`src/rtl/fifo_wr_arbiter.sv`:
```
`default_nettype none
// ============================================================================
// Module   : fifo_wr_arbiter
// Brief    : Round-robin arbiter granting one requester at a time bursty
//            access to a FIFO write port. Optional macro ARB_LOCK_EN adds a
//            per-requester lock input that suppresses the burst-length release.
// Revision : 1.0 - initial release
// ============================================================================
module fifo_wr_arbiter #(
  parameter int NREQ      = 4,
  parameter int DW        = 1,
  parameter int MAX_BURST = 4
) (
  input  logic                 CLK,
  input  logic                 RST,
  input  logic [NREQ-1:0]      req,
  input  logic [NREQ*DW-1:0]   data,
`ifdef ARB_LOCK_EN
  input  logic [NREQ-1:0]      lock,
`endif
  input  logic                 write_rdy,
  output logic [NREQ-1:0]      gnt,
  output logic                 write_en,
  output logic [DW-1:0]        write_data,
  output logic                 busy
);

  localparam int         IW    = (NREQ > 1) ? $clog2(NREQ) : 1;
  localparam logic [3:0] C_MAX = 4'(MAX_BURST);

  typedef enum logic [0:0] {
    S_IDLE  = 1'b0,
    S_GRANT = 1'b1
  } state_t;

  state_t          r_state;
  logic [NREQ-1:0] r_gnt;
  logic [3:0]      r_cnt;
  logic [IW-1:0]   r_last;
  logic [IW-1:0]   r_owner;

  logic            w_found;
  logic [IW-1:0]   w_win;
  logic            w_req_own;
  logic            w_accept;
  logic            w_lock;
  logic [3:0]      w_cnt_nxt;
  logic            w_burst_end;

  // Round-robin search starting just above the previous winner.
  always_comb begin
    w_found = 1'b0;
    w_win   = '0;
    for (int i = 1; i <= NREQ; i++) begin
      if (!w_found && req[(int'(r_last) + i) % NREQ]) begin
        w_found = 1'b1;
        w_win   = IW'((int'(r_last) + i) % NREQ);
      end
    end
  end

`ifdef ARB_LOCK_EN
  assign w_lock = lock[r_owner];
`else
  assign w_lock = 1'b0;
`endif

  assign w_req_own   = req[r_owner];
  assign w_accept    = (r_state == S_GRANT) && w_req_own && write_rdy;
  assign w_cnt_nxt   = r_cnt + 4'd1;
  // >= so that a burst stretched by lock still ends once lock drops.
  assign w_burst_end = w_accept && (w_cnt_nxt >= C_MAX) && !w_lock;

  always_ff @(posedge CLK) begin
    if (RST) begin
      r_state <= S_IDLE;
      r_gnt   <= '0;
      r_cnt   <= 4'd0;
      r_last  <= IW'(NREQ - 1);
      r_owner <= '0;
    end else begin
      case (r_state)
        S_IDLE: begin
          if (w_found) begin
            r_state <= S_GRANT;
            r_gnt   <= NREQ'(1) << w_win;
            r_owner <= w_win;
            r_cnt   <= 4'd0;
          end
        end
        S_GRANT: begin
          if (!w_req_own || w_burst_end) begin
            r_state <= S_IDLE;
            r_gnt   <= '0;
            r_last  <= r_owner;
          end else if (w_accept && (r_cnt != 4'hF)) begin
            r_cnt <= w_cnt_nxt;
          end
        end
        default: begin
          r_state <= S_IDLE;
          r_gnt   <= '0;
        end
      endcase
    end
  end

  assign gnt        = r_gnt;
  assign busy       = (r_state == S_GRANT);
  assign write_en   = w_accept;
  assign write_data = busy ? data[int'(r_owner)*DW +: DW] : '0;

endmodule
`default_nettype wire

```
`config.mk`:
```
export PLATFORM = asap7
export DESIGN_NAME = fifo_wr_arbiter
export DESIGN_NICKNAME = d
export VERILOG_FILES = /design/src/rtl/fifo_wr_arbiter.sv
export SDC_FILE = /design/constraint.sdc
export NUM_CORES = 1
export LEC_CHECK = 0
export BUFFER_PORTS_ARGS = -buffer_cell BUFx2_ASAP7_75t_R
export CELL_PAD_IN_SITES_DETAIL_PLACEMENT = 0
export CELL_PAD_IN_SITES_GLOBAL_PLACEMENT = 1
export CORE_ASPECT_RATIO = 0.75
export CORE_MARGIN = 1
export CORE_UTILIZATION = 41
export CORNER = BC
export CTS_CLUSTER_DIAMETER = 20
export DETAILED_ROUTE_END_ITERATION = 10
export PLACE_DENSITY = 0.9
export RECOVER_POWER = 100
export SYNTH_ARGS = -nofsm -noshare
export SYNTH_HDL_FRONTEND = slang
export SYNTH_SLANG_ARGS = --single-unit
```
`constraint.sdc`:
```
# times in ps, capacitances in fF
create_clock -name CLK -period 220 [get_ports CLK]
set_clock_uncertainty 10 [all_clocks]
set_input_delay 66 -clock CLK [delete_from_list [all_inputs] [get_ports CLK]]
set_output_delay 66 -clock CLK [all_outputs]
set_load 5 [all_outputs]
```
==> results of run 1 <==
## metal layers
layer,wire [um],track usage,vias up
M1,-,-,380
M2,89,0.119,485
M3,90,0.101,46
M4,22,0.0210,7
M5,6,0.0257,0
M6,0,0,0
M7,0,0,-
## cells by family (layout without fill, tap and decap cells)
logic type | after synthesis | count (layout) | synth area share
and+or+nand+nor | 36 | 36 | 0.300
AOI/OAI and AO/OA | 27 | 27 | 0.282
buffers and inverters | 17 | 47 | 0.0795
DFF | 13 | 13 | 0.339
## Yosys cell counts
master / number
NAND2x1: 9
AO21x2: 2
AND2x2: 3
AO22x1: 1
OA31x2: 1
INVx1: 14
AO21x1: 6
OR4x1: 2
OA211x2: 8
AO31x2: 1
DFFHQNx1: 13
AND3x1: 2
BUFx6f: 1
NAND3x1: 1
NOR3x1: 1
OA21x2: 2
INVx2: 1
OR3x1: 2
AO32x1: 4
NOR2x1: 9
OAI21x1: 2
BUFx2: 1
OR5x1: 1
OR2x2: 6
## final timing paths
| check | startpoint | end |
|---|---|---|
| min | r_cnt[2]$_SDFFE_PP0P_ | r_cnt[2]$_SDFFE_PP0P_ |
| max reg2reg | r_owner[0]$_SDFFE_PP0P_ | r_cnt[1]$_SDFFE_PP0P_ |
| min reg2reg | r_cnt[2]$_SDFFE_PP0P_ | r_cnt[2]$_SDFFE_PP0P_ |
| max | r_owner[0]$_SDFFE_PP0P_ | write_en |
## power groups by stage
stage | combinational (mW) | sequential, mW | clock (mW)
after floorplan | 0.0678 | 0.108 | 0
after global placement | 0.0894 | 0.110 | 0
after detailed placement | 0.0908 | 0.110 | 0
after CTS | 0.0940 | 0.107 | 0.0535
after global routing | 0.0967 | 0.107 | 0.0565
final | 0.0929 | 0.107 | 0.0533
## stage by stage
stage	util	setup slack, ps	std cells	TNS (ps)
detailed placement	0.543	-20.9	150	-33.0
floorplan	-	5.31	93	0
global route	0.559	-36.0	155	-66.6
global placement	0.543	-19.8	150	-31.4
finish	0.559	-28.9	155	-55.3
CTS	0.561	-29.4	155	-55.8
## cell usage in the layout (no fill, tap or decap), types with 4 or more instances in the layout
master,Yosys,final
AO21x1,6,6
AO32x1,4,4
BUFx2,1,22
BUFx3,0,8
DFFHQNx1,13,13
INVx1,14,15
NAND2x1,9,9
NOR2x1,9,9
OA211x2,8,8
OR2x2,6,6
## cell type report
class / instances / area [sq um] / share of cell area
clock buffers: 4 / 0.292 / 0.0201
flip-flops and latches: 13 / 3.79 / 0.262
well taps: 32 / 0.933 / 0.0645
inverters: 15 / 0.656 / 0.0453
repair buffers: 28 / 2.30 / 0.159
multi-input cells: 63 / 6.50 / 0.449
## registers in the layout (all words and copies together), names as in the netlist
name and count:
r_last 2, r_cnt 4, busy 1, gnt 4, r_owner 2
## what timing repair did
action	CTS	global route
setup buffers	1	0
endpoints found under the setup margin	2	2
pin swaps	2	0
resized for setup	4	0
==> out/metrics.cfg, run 1 <==
[outcome]
status=finished with violations
violations=setup timing

[timing]
rsz0062_at_grt=yes
setup_viol=2
tightest_slew_ps=45.5
hold_viol=0
slew_viol_final=0
slew_headroom=0.858
layout_setup_ws_ps=-28.9
fin_crit_ps=249
max_freq_mhz=4020
period_share=1.13
hold_ws_ps=30.9

[logic_synthesis]
yosysUniqueCellTypes=24
yosysWarnings=1
yosys.area.top_type_share=0.339
ys_ff_latch=13
netlist_area_sq_um=11.2
synthTopCellsByArea=DFFHQNx1, OA211x2, NAND2x1, NOR2x1, INVx1
postSynthNetCount=104
synth_area_leader_cell=DFFHQNx1
synth_area_per_cell_sq_um=0.120
synth-seq-area-share=0.339
syn_inst=93

[clock_tree]
tritoncts=done
clkSinkCount=13
cts_buffers=3
htreeDepth=1
hold_buffers=0
insertion_delay_ps=30
cts-root-buf=BUFx2
clk_pin_slew_ps=17
cts_buffer_depth=2

[floorplanning]
fp.dieH_um=6.52
io_pins=18
fp.dieArea_sq_um=52.4
coreArea_sq_um=25.9
initial_core_util=0.432
die_x_um=8.03
std_cell_rows=16

[grt]
overflow=0
grt_pass1_wl_um=362
groute.usage.overall=0.0543
grt_pass1_vias=895
grt_max_degree=10

[critical_path]
path_cells=BUFx6f -> NAND2x1 -> OA211x2 -> OR3x1 -> INVx1 -> BUFx3
cp-start-kind=flop
worst-path-max-fanout=5
cpPeakStageDelay_ps=49
worst_r2r_path_depth=7
worstPathArrival_ps=173
critPathSlowestCell=DFFHQNx1
end_kind=output pin
path_depth=6
cp_num_buf_inv=3
required_ps=144
rrSetupSlack_ps=22
cpLargestDelayFamily=flip-flops
critPathKind=flop to output pin

[detailed_routing]
wl_per_cell_um=1.35
wirelength_um=209
dr.first_iter.drc_count=27
antenna_left=0
drc_errors=0
viasPerCell=5.92
drt_pass1_iterations=2
num_vias=918

[worst_hold_path]
hold_depth=1
hold_path_class=flop to flop

[power]
p_leak_nw=8.83
internal_power_uw=172
p_switching_uw=81.2
p_seq_frac=0.422
power_density_nw_per_um2=17500
ir_drop_uv=2230
sw_frac_of_total=0.321
p_clk_frac=0.211
total_power_uw=253
combPwrFrac=0.368

[finish]
final_nets=135
layout-drive-gt1-share=0.447
syn_to_final_growth_pct=29.5
nFillCells=149
final_area_sq_um=14.5
antennaDiodeCount=0

[placement]
dpl-instance-area_sq_um=14.1
portBuffers=17
dpl.hpwl_um=173
gp_congestion=0.482

[job]
maxCapViolCount=0

(Power assumes the default switching activity.)
==> run 2, diff against run 1 <==
- CORE_ASPECT_RATIO: 0.75 -> 1.5
==> out/metrics.cfg, run 2 (same netlist as run 1, synthesis figures left out) <==
[power]
sw_frac_of_total=0.319
p_switching_uw=80.2
p_leak_nw=8.90
combPwrFrac=0.367
p_seq_frac=0.425
total_power_uw=251
internal_power_uw=171
ir_drop_uv=6150
power_density_nw_per_um2=16800
p_clk_frac=0.208

[critical_path]
critPathKind=flop to output pin
critPathLaunch=r_owner[0]$_SDFFE_PP0P_
worst-path-max-fanout=5
required_ps=144
rrSetupSlack_ps=24
worstPathArrival_ps=173
r2r-start=r_owner[0]$_SDFFE_PP0P_
cp-start-kind=flop
end_kind=output pin
rr_endpoint=r_cnt[1]$_SDFFE_PP0P_
worst_r2r_path_depth=7

[grt]
overflow=0
grt_max_degree=10
groute.usage.overall=0.0536
grt_pass1_vias=882
grt_pass1_wl_um=348

[clock_tree]
clkSinkCount=13
htreeDepth=1
clk_pin_slew_ps=17
cts_buffer_depth=2
cts_buffers=3
insertion_delay_ps=30
hold_buffers=0
cts-root-buf=BUFx2
tritoncts=done

[detailed_routing]
dr.first_iter.drc_count=8
viasPerCell=5.42
wl_per_cell_um=1.24
drc_errors=0
num_vias=916
antenna_left=0
wirelength_um=210
drt_pass1_iterations=3

[placement]
gp_congestion=0.498
dpl.hpwl_um=179
dp_slack_ps=-20.1
dpl.cell_count=164
portBuffers=17

[timing]
tightest_slew_ps=44.3
layout_setup_ws_ps=-28.7
fin_crit_ps=249
max_freq_mhz=4020
slew_headroom=0.862
setup_viol=2
period_share=1.13
rsz0062_at_grt=yes
slew_viol_final=0
hold_viol=0

[floorplanning]
io_pins=18
fp.dieH_um=8.40
std_cell_rows=23
die_x_um=6.26
coreArea_sq_um=26.2
fp.dieArea_sq_um=52.6
initial_core_util=0.428

[worst_hold_path]
hold_path_class=flop to flop
hp-start=r_cnt[2]$_SDFFE_PP0P_
holdPathEnd=r_cnt[2]$_SDFFE_PP0P_
hold_depth=1

[finish]
final_nets=135
layout-drive-gt1-share=0.455
mostFrequentLayoutCells=BUFx2, INVx1, DFFHQNx1
final_cells=169
syn_to_final_growth_pct=33.4
antennaDiodeCount=0
layout_commonest_cell=BUFx2

[outcome]
status=finished with violations
violations=setup timing

[job]
maxCapViolCount=0

## run 2: per-stage QoR
stage | util | cell area, sq um | hold slack, ps | TNS [ps]
detailed placement | 0.554 | 14.5 | 29.9 | -33.0
global placement | 0.554 | 14.5 | 29.3 | -31.6
CTS | 0.571 | 14.9 | 30.1 | -54.1
finish | 0.570 | 14.9 | 30.0 | -54.3
floorplan | - | 11.2 | 28.0 | 0
global route | 0.570 | 14.9 | 31.6 | -65.0
## run 2: critical path: stages, from the launching register on
cell and delay [ps]:
DFFHQNx1 48, BUFx6f 18, NAND2x1 6, OA211x2 26
OR3x1 21, INVx1 6, BUFx3 16
## run 2: power groups by stage
stage               sequential, mW  clock (mW)  combinational, mW
global placement             0.110           0             0.0884
floorplan                    0.108           0             0.0678
CTS                          0.107      0.0529             0.0927
finish                       0.107      0.0523             0.0923
global route                 0.107      0.0561             0.0957
detailed placement           0.110           0             0.0893
## run 2: final cells by class
| class | count | area (sq um) |
|---|---|---|
| multi-input cells | 63 | 6.50 |
| inverters | 15 | 0.671 |
| flip-flops and latches | 13 | 3.79 |
| repair buffers | 28 | 2.32 |
| well taps | 46 | 1.34 |
| fillers | 153 | 11.2 |
| clock buffers | 4 | 0.292 |
## run 2: layer usage
layer  routed length, um  track usage  part of all wire
M3                   114        0.122              0.54
M6                     0            0                 0
M2                    69       0.0951              0.33
M4                    17       0.0240             0.081
M7                     0            0                 0
M5                     9       0.0171             0.043
## run 2: worst max path at each step
stage,to,slack [ps],cells after the start
6_report,write_en,-29,6
5_1_grt,write_en,-35,6
4_1_cts,write_en,-29,6
3_5_place_dp,write_data,-20,6
3_3_place_gp,write_data,-20,6
2_1_floorplan,write_data,5,4
## run 2: repair_timing
| item | in CTS | in global routing |
|---|---|---|
| gates resized for setup | 4 | 0 |
| endpoints found under the setup margin | 2 | 2 |
| setup buffers | 1 | 0 |
| pin swaps | 1 | 0 |
| endpoints found under the hold margin | 0 | 0 |
==> run 3, diff against run 2 <==
- GPL_TIMING_DRIVEN: not set -> 0
==> out/metrics.cfg, run 3 (same netlist as run 1, synthesis figures left out) <==
[outcome]
status=finished with violations
violations=setup timing

[clock_tree]
clk_pin_slew_ps=18
tritoncts=done
insertion_delay_ps=31
cts_buffer_depth=2
cts-root-buf=BUFx2
htreeDepth=1
clkSinkCount=13
cts_buffers=3

[placement]
dpl-instance-area_sq_um=13.8
gp_congestion=0.487
dp_slack_ps=-20.3
portBuffers=17
dpl.hpwl_um=175
dpl.cell_count=156

[finish]
nFillCells=154
syn_to_final_growth_pct=29.5
final_nets=129
final_cells=163
fin_util=0.554
antennaDiodeCount=0
layout-drive-gt1-share=0.436
final_area_sq_um=14.5
layout_commonest_cell=BUFx2
mostFrequentLayoutCells=BUFx2, INVx1, DFFHQNx1, NAND2x1, NOR2x1

[detailed_routing]
viasPerCell=5.25
drc_errors=0
antenna_left=0
wirelength_um=215
wl_m3_um=123
wl_per_cell_um=1.32
num_vias=855
dr.first_iter.drc_count=4
m2_length_um=71
drt_pass1_iterations=2
wl_m4_um=11

[floorplanning]
coreArea_sq_um=26.2
initial_core_util=0.428
fp.dieH_um=8.40
die_x_um=6.26
std_cell_rows=23
io_pins=18
fp.dieArea_sq_um=52.6

[power]
p_leak_nw=8.63
power_density_nw_per_um2=17300
p_seq_frac=0.419
sw_frac_of_total=0.328
combPwrFrac=0.363
ir_drop_uv=5960
p_clk_frac=0.218
internal_power_uw=169
p_switching_uw=82.4
total_power_uw=251

[timing]
slew_viol_final=0
slew_headroom=0.858
period_share=1.13
tightest_slew_ps=45.4
rsz0062_at_grt=yes
max_freq_mhz=4020
setup_viol=2
fin_crit_ps=249
tns_ps=-54.2
hold_ws_ps=31.0
hold_viol=0
layout_setup_ws_ps=-28.6

[grt]
groute.usage.overall=0.0572
grt_pass1_wl_um=368
grt_pass1_vias=900
grt_max_degree=10
overflow=0

[critical_path]
cp-start-kind=flop
critPathKind=flop to output pin
worst_r2r_path_depth=7
worst-path-max-fanout=7
required_ps=144
worstPathArrival_ps=173
end_kind=output pin

[job]
maxCapViolCount=0

[worst_hold_path]
hold_depth=1
hold_path_class=flop to flop

==> run 3: repair_timing <==
item	CTS	global route
pin swaps	4	1
endpoints found under the setup margin	2	2
setup buffers	3	0
hold buffers	0	0
resized for setup	5	1
==> run 3: path summary, 6_finish.rpt <==
check	slack [ps]	startpoint	endpoint
max reg2reg	29	r_owner[0]$_SDFFE_PP0P_	gnt[0]$_SDFFE_PP0P_
max	-29	r_owner[0]$_SDFFE_PP0P_	write_data
min reg2reg	31	r_cnt[2]$_SDFFE_PP0P_	r_cnt[2]$_SDFFE_PP0P_
min	31	r_cnt[2]$_SDFFE_PP0P_	r_cnt[2]$_SDFFE_PP0P_
==> run 3: final cells by class <==
cell class / instances / area [sq um] / area share
tap: 46 / 1.34 / 0.0926
sequential: 13 / 3.79 / 0.262
inverter: 15 / 0.685 / 0.0473
clock buffer: 4 / 0.292 / 0.0201
multi-input combinational: 63 / 6.56 / 0.453
buffer: 2 / 0.219 / 0.0151
timing repair buffer: 20 / 1.59 / 0.110
==> run 3: critical path, stage by stage, from the launching register on <==
cell,delay (ps)
DFFHQNx1,39
BUFx6f,17
AND2x4,13
AO21x1,15
OR2x2,15
OA211x2,26
BUFx6f,15
==> run 3: layer usage <==
metal / vias to the layer above / part of all wire / track usage
M4: 18 / 0.051 / 0.0197
M1: 368 / - / -
M2: 429 / 0.33 / 0.0978
M7: - / 0 / 0
M3: 40 / 0.57 / 0.136
M5: 0 / 0.042 / 0.0187
M6: 0 / 0 / 0
==> run 3: power groups by stage <==
stage | sequential [mW] | clock [mW] | combinational [mW]
finish | 0.105 | 0.0546 | 0.0911
floorplan | 0.108 | 0 | 0.0678
detailed placement | 0.109 | 0 | 0.0846
CTS | 0.105 | 0.0544 | 0.0912
global placement | 0.109 | 0 | 0.0835
global route | 0.106 | 0.0571 | 0.0948
